File: src/rtl/cpu_pkg.sv
// Shared CPU definitions: fetch FSM states, the canonical NOP encoding and
// the default reset vector.
package cpu_pkg;

    typedef enum logic [1:0] {
        START = 2'd0,
        FETCH = 2'd1,
        WAIT  = 2'd2
    } fetch_state_t;

    // addi x0, x0, 0
    localparam logic [31:0] NOP_INSTR = 32'h0000_0013;

    localparam int unsigned DEFAULT_RESET_PC = 0;

endpackage

File: src/rtl/pc_inc.sv
// Program-counter incrementer: next sequential instruction address,
// wrapping modulo 2^WIDTH.
module pc_inc #(
    parameter int WIDTH = 16
) (
    input  logic [WIDTH-1:0] pc,
    output logic [WIDTH-1:0] pc_plus4
);

    assign pc_plus4 = pc + WIDTH'(4);

endmodule

File: src/rtl/fetch_stage.sv
// Instruction fetch stage: one outstanding request to instruction memory,
// registered hand-off to decode, branch/jump redirect with stale-response kill.
module fetch_stage
    import cpu_pkg::*;
#(
    parameter int          PC_WIDTH    = 16,
    parameter int          INSTR_WIDTH = 32,
    parameter int unsigned RESET_PC    = DEFAULT_RESET_PC
) (
    input  logic                   clk,
    input  logic                   rst,
    output logic                   imem_req,
    output logic [PC_WIDTH-1:0]    imem_addr,
    input  logic                   imem_gnt,
    input  logic                   imem_rvalid,
    input  logic [INSTR_WIDTH-1:0] imem_rdata,
    input  logic                   redirect,
    input  logic [PC_WIDTH-1:0]    redirect_pc,
    input  logic                   id_stall,
    output logic                   id_valid,
    output logic [INSTR_WIDTH-1:0] id_instr,
    output logic [PC_WIDTH-1:0]    id_pc,
    output logic [PC_WIDTH-1:0]    id_pc_plus4
);

    localparam logic [PC_WIDTH-1:0] RESET_PC_V = PC_WIDTH'(RESET_PC);

    fetch_state_t        state;
    logic [PC_WIDTH-1:0] pc;
    logic [PC_WIDTH-1:0] fetch_pc;
    logic [PC_WIDTH-1:0] fetch_pc_plus4;
    logic [PC_WIDTH-1:0] redirect_pc_aligned;
    logic                kill;
    logic                transfer;
    logic                fire;

    // Handshake: decode takes id_* at an edge with id_valid=1 and id_stall=0;
    // no new request is issued while a held instruction is stalled.
    assign transfer            = id_valid && !id_stall;
    assign imem_req            = (state == FETCH) && !(id_valid && id_stall);
    assign imem_addr           = pc;
    assign fire                = imem_req && imem_gnt;
    assign redirect_pc_aligned = redirect_pc & ~PC_WIDTH'(3);

    pc_inc #(.WIDTH(PC_WIDTH)) u_pc_inc (
        .pc       (fetch_pc),
        .pc_plus4 (fetch_pc_plus4)
    );

    always_ff @(posedge clk or negedge rst) begin
        if (!rst) begin
            state       <= START;
            pc          <= RESET_PC_V;
            fetch_pc    <= '0;
            kill        <= 1'b0;
            id_valid    <= 1'b0;
            id_instr    <= INSTR_WIDTH'(NOP_INSTR);
            id_pc       <= '0;
            id_pc_plus4 <= '0;
        end else begin
            if (transfer) id_valid <= 1'b0;

            case (state)
                START: state <= FETCH;
                FETCH: begin
                    if (fire) begin
                        fetch_pc <= pc;
                        state    <= WAIT;
                    end
                end
                WAIT: begin
                    if (imem_rvalid) begin
                        state <= FETCH;
                        kill  <= 1'b0;
                        if (!kill && !redirect) begin
                            id_instr    <= imem_rdata;
                            id_pc       <= fetch_pc;
                            id_pc_plus4 <= fetch_pc_plus4;
                            id_valid    <= 1'b1;
                            pc          <= fetch_pc_plus4;
                        end
                    end
                end
                default: state <= START;
            endcase

            // Redirect wins; a response already in flight is marked stale.
            if (redirect && state != START) begin
                pc       <= redirect_pc_aligned;
                id_valid <= 1'b0;
                if (state == WAIT)
                    kill <= !imem_rvalid;
                else if (fire)
                    kill <= 1'b1;
            end
        end
    end

endmodule

File: config.mk
export PLATFORM = ihp-sg13g2
export DESIGN_NAME = fetch_stage
export DESIGN_NICKNAME = d
export VERILOG_FILES = /design/src/rtl/cpu_pkg.sv /design/src/rtl/pc_inc.sv /design/src/rtl/fetch_stage.sv
export SDC_FILE = /design/constraint.sdc
export NUM_CORES = 1
export LEC_CHECK = 0
export BUFFER_PORTS_ARGS = -buffer_cell sg13g2_buf_2
export CORE_MARGIN = 25
export CORE_UTILIZATION = 35
export CTS_BUF_LIST = sg13g2_buf_2 sg13g2_buf_4 sg13g2_buf_8
export DETAILED_ROUTE_END_ITERATION = 16
export SETUP_SLACK_MARGIN = 0.4
export SYNTH_ARGS = -nofsm -noshare
export SYNTH_HDL_FRONTEND = slang
export SYNTH_SLANG_ARGS = --single-unit
File: constraint.sdc
create_clock -name clk -period 1 [get_ports clk]
set_input_delay 0.1 -clock clk [delete_from_list [all_inputs] [get_ports clk]]
set_output_delay 0.1 -clock clk [all_outputs]
set_load 0.005 [all_outputs]
# After elaboration in Yosys (flattened, before gate mapping)
# Index checks and enable logic that the tools add are counted.
# op_classes
n_reduce_logical,20
addsub,1
n_eq_ne,4
muxes,17
# op_table
operator,count
two-way mux 16 bit,4
"adder 16 x 3 -> 16 bit, second input constant",1
two-way mux 1 bit,10
nonzero test 2 bit,4
logical AND 1 bit,6
one-hot mux 2 bit (3 select lines),1
AND reduction 3 bit,2
zero test 1 bit,5
two-way mux 2 bit,2
"!= test 2 bit, second input constant",2
AND reduction 2 bit,2
"equality test 2 x 1 -> 1 bit, second input constant",1
"equality test 2 bit, second input constant",1
zero test 2 bit,1
# totals
reg_bits,100
inputBits,54

# Longest topological paths before layout
# logic_depth
ltp_word,7
ltp_mapped,6
depth_no_buf,4

# By module
# A second synthesis with hierarchy kept.
# hier_totals
cells_unflattened,327
hier_area_um2,7522.0
# modules_own_cells
mod,area_each_um2,cells_per_inst,n_inst
fetch_stage,7135.5,291,1
pc_inc,386.5,36,1

# Least setup slack after synthesis
# No wires, ideal clock.
# synth_path
kind,reg-to-reg
startpoint,reg fetch_pc[3]
endpoint,reg id_pc_plus4[15]
slack_ns,0.067
setup_ns,0.123
required_time_ns,0.877
path_stages_with_launch,6
arrival_time_ns,0.810
cell_sequence,dfrbpq_1 > nand4_1 > buf_2 > nor4_1 > xnor2_1 > o21ai_1
# synth_between
elab_chain_cells,1
# synth_lines
item,line,text
start: declaration,fetch_stage.sv:30,logic [PC_WIDTH-1:0] fetch_pc;
start signal: assignment,fetch_stage.sv:67,fetch_pc <= pc;
adder 16 x 3 -> 16 bit,pc_inc.sv:10,assign pc_plus4 = pc + WIDTH'(4);
end signal: assignment,fetch_stage.sv:78,id_pc_plus4 <= fetch_pc_plus4;
end: declaration,fetch_stage.sv:23,output logic [PC_WIDTH-1:0] id_pc_plus4
# Every way passes these cells.
# A chain may end at the register's enable or synchronous reset.

# Final worst setup path
# layout_path
startpoint,reg fetch_pc[2]
endpoint,reg id_pc_plus4[12]
# The elaborated chain is that of the path after synthesis.

==> flow_metrics.env <==
export IMPL_r2r_end="id_pc_plus4[12]"
export IMPL_min_path_cells=2
export IMPL_crit_fanout=6
export IMPL_gp_congestion=0.5846
export IMPL_min_period_ns=1.036
export IMPL_coreArea_sq_um=20960
export IMPL_fin_util_pct=57.34
export IMPL_layout_common_cells="buf_1 (130), buf_2 (125), buf_8 (61), dfrbpq_1 (53), mux2_1 (50)"
export IMPL_path_class="register to register"
export IMPL_grt_ovfl_total=0
export IMPL_cp_end_kind="register"
export IMPL_synth_area_per_cell_sq_um=21.45
export IMPL_vias=3636
export IMPL_ys_seq_area_share_pct=63.76
export IMPL_grt_max_degree=17
export IMPL_grt_pass1_wl_um=27680
export IMPL_ctsHtreeMaxLevel=4
export IMPL_setup_ws_ns=-0.03560
export IMPL_die_w_um=196.7
export IMPL_p_per_area_nw_per_um2=1305
export IMPL_cap_violations=0
export IMPL_p_leak_nw=673.4
export IMPL_finalWirelength_um=19020
export IMPL_crit_required_ns=1.11
export IMPL_hold_viol=0
export IMPL_taps=0
export IMPL_placementRows=38
export IMPL_die_area_sq_um=38680
export IMPL_tritoncts="built"
export IMPL_antenna_found_initial=0
export IMPL_drv_fanout=1
export IMPL_netlist_area_sq_um=7530
export IMPL_ir_drop_mv=18.66
export IMPL_routedWlPerCell_um=27.65
export IMPL_setup_viol=7
export IMPL_fin_nets=730
export IMPL_skew_ns=0.007193
export IMPL_syn_inst=351
export IMPL_postRouteAntennaNets=0
export IMPL_slew_headroom_pct=92.89
export IMPL_hpwlAfterDp_um=14100
export IMPL_synth_nets=405
export IMPL_drc=0
export IMPL_worst_pin_slew_ns=0.1783
export IMPL_fin_cells=688
export IMPL_regToRegSetupSlack_ns=-0.04
export IMPL_areaGrowthSynthToFinish_pct=59.61
export IMPL_reg2regPathDepth=6
export IMPL_r2r_start="fetch_pc[2]"
export IMPL_grt_pass1_vias=3888
export IMPL_clock_latency_ns=0.23
export IMPL_fp_dieH_um=196.7
export IMPL_post_route_period_util_pct=103.6
export IMPL_drtIter0Drc=207
export IMPL_cts_root_buf="buf_8"
export IMPL_ys_warnings_count=1
export IMPL_hold_end="id_instr[4]"
export IMPL_drv_slew=0
export IMPL_firstDrtPassIters=4
export IMPL_rsz0062_at_grt="yes"
export IMPL_status="finished, violations left"
export IMPL_diodes=0
export IMPL_cts_buffer_depth=2
export IMPL_tns_ns=-0.09933
export IMPL_cts_sinks=98
export IMPL_max_freq_mhz=965.6
export IMPL_drive_gt1_share_pct=41.28
export IMPL_violations="fanout limit, setup timing"
export IMPL_grt_usage_pct=6.398
export IMPL_power_mw=15.68
export IMPL_start_util_pct=35.92
export IMPL_clk_pin_slew_ns=0.03
export IMPL_placed_cells=536
export IMPL_start_kind="register"
export IMPL_synth_seq_cells=98
export IMPL_cts_buffers=17
export IMPL_yosysUniqueCellTypes=26
export IMPL_hp_class="input pin to register"
export IMPL_layout_commonest_cell="buf_1"
export IMPL_cp_arrival_ns=1.15
export IMPL_min_from="imem_rdata[4]"
export IMPL_via_per_inst=5.285
export IMPL_portBuffers=133
export IMPL_ioPinCount=136
-- worst max path at each step --
stage | cells after the start | from | slack [ns] | to
5_1_grt | 5 | fetch_pc[2] | -0.11 | imem_addr[15]
3_3_place_gp | 5 | fetch_pc[2] | -0.03 | imem_addr[15]
2_1_floorplan | 5 | fetch_pc[4] | 0.11 | id_pc_plus4[15]
6_report | 6 | fetch_pc[2] | -0.04 | id_pc_plus4[12]
3_5_place_dp | 5 | rst | -0.10 | fetch_pc[2]
4_1_cts | 5 | fetch_pc[2] | 0.006 | imem_addr[15]
-- synth_stat cells (all sizes together) --
cell type | number | area, sq um
dfrbpq | 98 | 4801
mux2 | 50 | 907.2
o21ai | 41 | 372.0
nand2 | 35 | 254.0
inv | 30 | 166.9
nand3 | 22 | 199.6
buf | 21 | 221.4
nand4 | 9 | 97.98
xnor2 | 7 | 101.6
a21oi | 6 | 59.88
a22oi | 5 | 54.24
nor3 | 5 | 45.36
a21o | 3 | 38.10
and2 | 3 | 27.22
and3 | 3 | 38.10
nor4 | 3 | 32.66
and4 | 2 | 29.03
nand2b | 2 | 18.14
nor2 | 2 | 14.52
nor2b | 2 | 25.40
nand3b | 1 | 12.70
or3 | 1 | 12.70
-- area by class of cell --
class                      instances  area, sq um
clock buffer                      17        401.0
clock inverter                    14        76.20
fill                            1087         8941
inverter                          30        185.1
multi-input combinational        202         2455
sequential                        98         4883
timing repair buffer             327         4019
-- cells by family after synthesis --
kind of cell	after synthesis	share of synthesized area [%]
AND/OR/NAND/NOR	90	10.72
multiplexers	50	12.05
XOR/XNOR	7	1.349
flip-flops	98	63.76
AO/OA/AOI/OAI	55	6.962
buffers and inverters	51	5.157
-- per-stage QoR --
step	hold slack (ns)	setup slack, ns	area (sq um)
after global placement	0.2449	-0.02805	9264
after CTS	0.01813	0.006487	11120
final	0.02842	-0.03560	12020
after detailed placement	0.2425	-0.1005	9279
after floorplan	0.1808	0.1101	7715
after global routing	0.01074	-0.1091	12020
-- flip-flops by register name, indices dropped and copies added (netlist names) --
| name | cells |
|---|---|
| id_pc_plus4 | 14 |
| id_valid | 1 |
| imem_addr | 16 |
| id_instr | 32 |
| id_pc | 16 |
| fetch_pc | 16 |
| state | 2 |
| kill | 1 |
-- routing by layer --
metal | share of wire (%) | global-route usage, % | vias up | wire (um)
Metal5 | 0 | 0 | - | 0
Metal4 | 2.4 | 0.1936 | 0 | 466
Metal3 | 47 | 11.04 | 51 | 8988
Metal2 | 50 | 14.75 | 1631 | 9566
Metal1 | - | - | 1954 | -
-- worst max-delay path, cell delays in order, from the launching register on --
cell,delay (ns)
dfrbpq_2,0.20
nand4_1,0.17
buf_4,0.14
buf_1,0.08
nor3_2,0.09
mux2_1,0.21
o21ai_1,0.04
-- timing repair --
item / CTS / global route
hold endpoints to repair: 2 / 0
hold buffers: 2 / 0
pin swaps: 26 / 23
setup buffers: 91 / 28
endpoints found under the setup margin: 188 / 188
gates resized for setup: 84 / 81
-- where the power goes --
part	switching (mW)	internal [mW]	total, mW
Sequential	0.607	7.68	8.28
Clock	1.01	1.28	2.29
Combinational	1.99	3.12	5.11
Note: power is estimated with default switching activity, not from simulation.
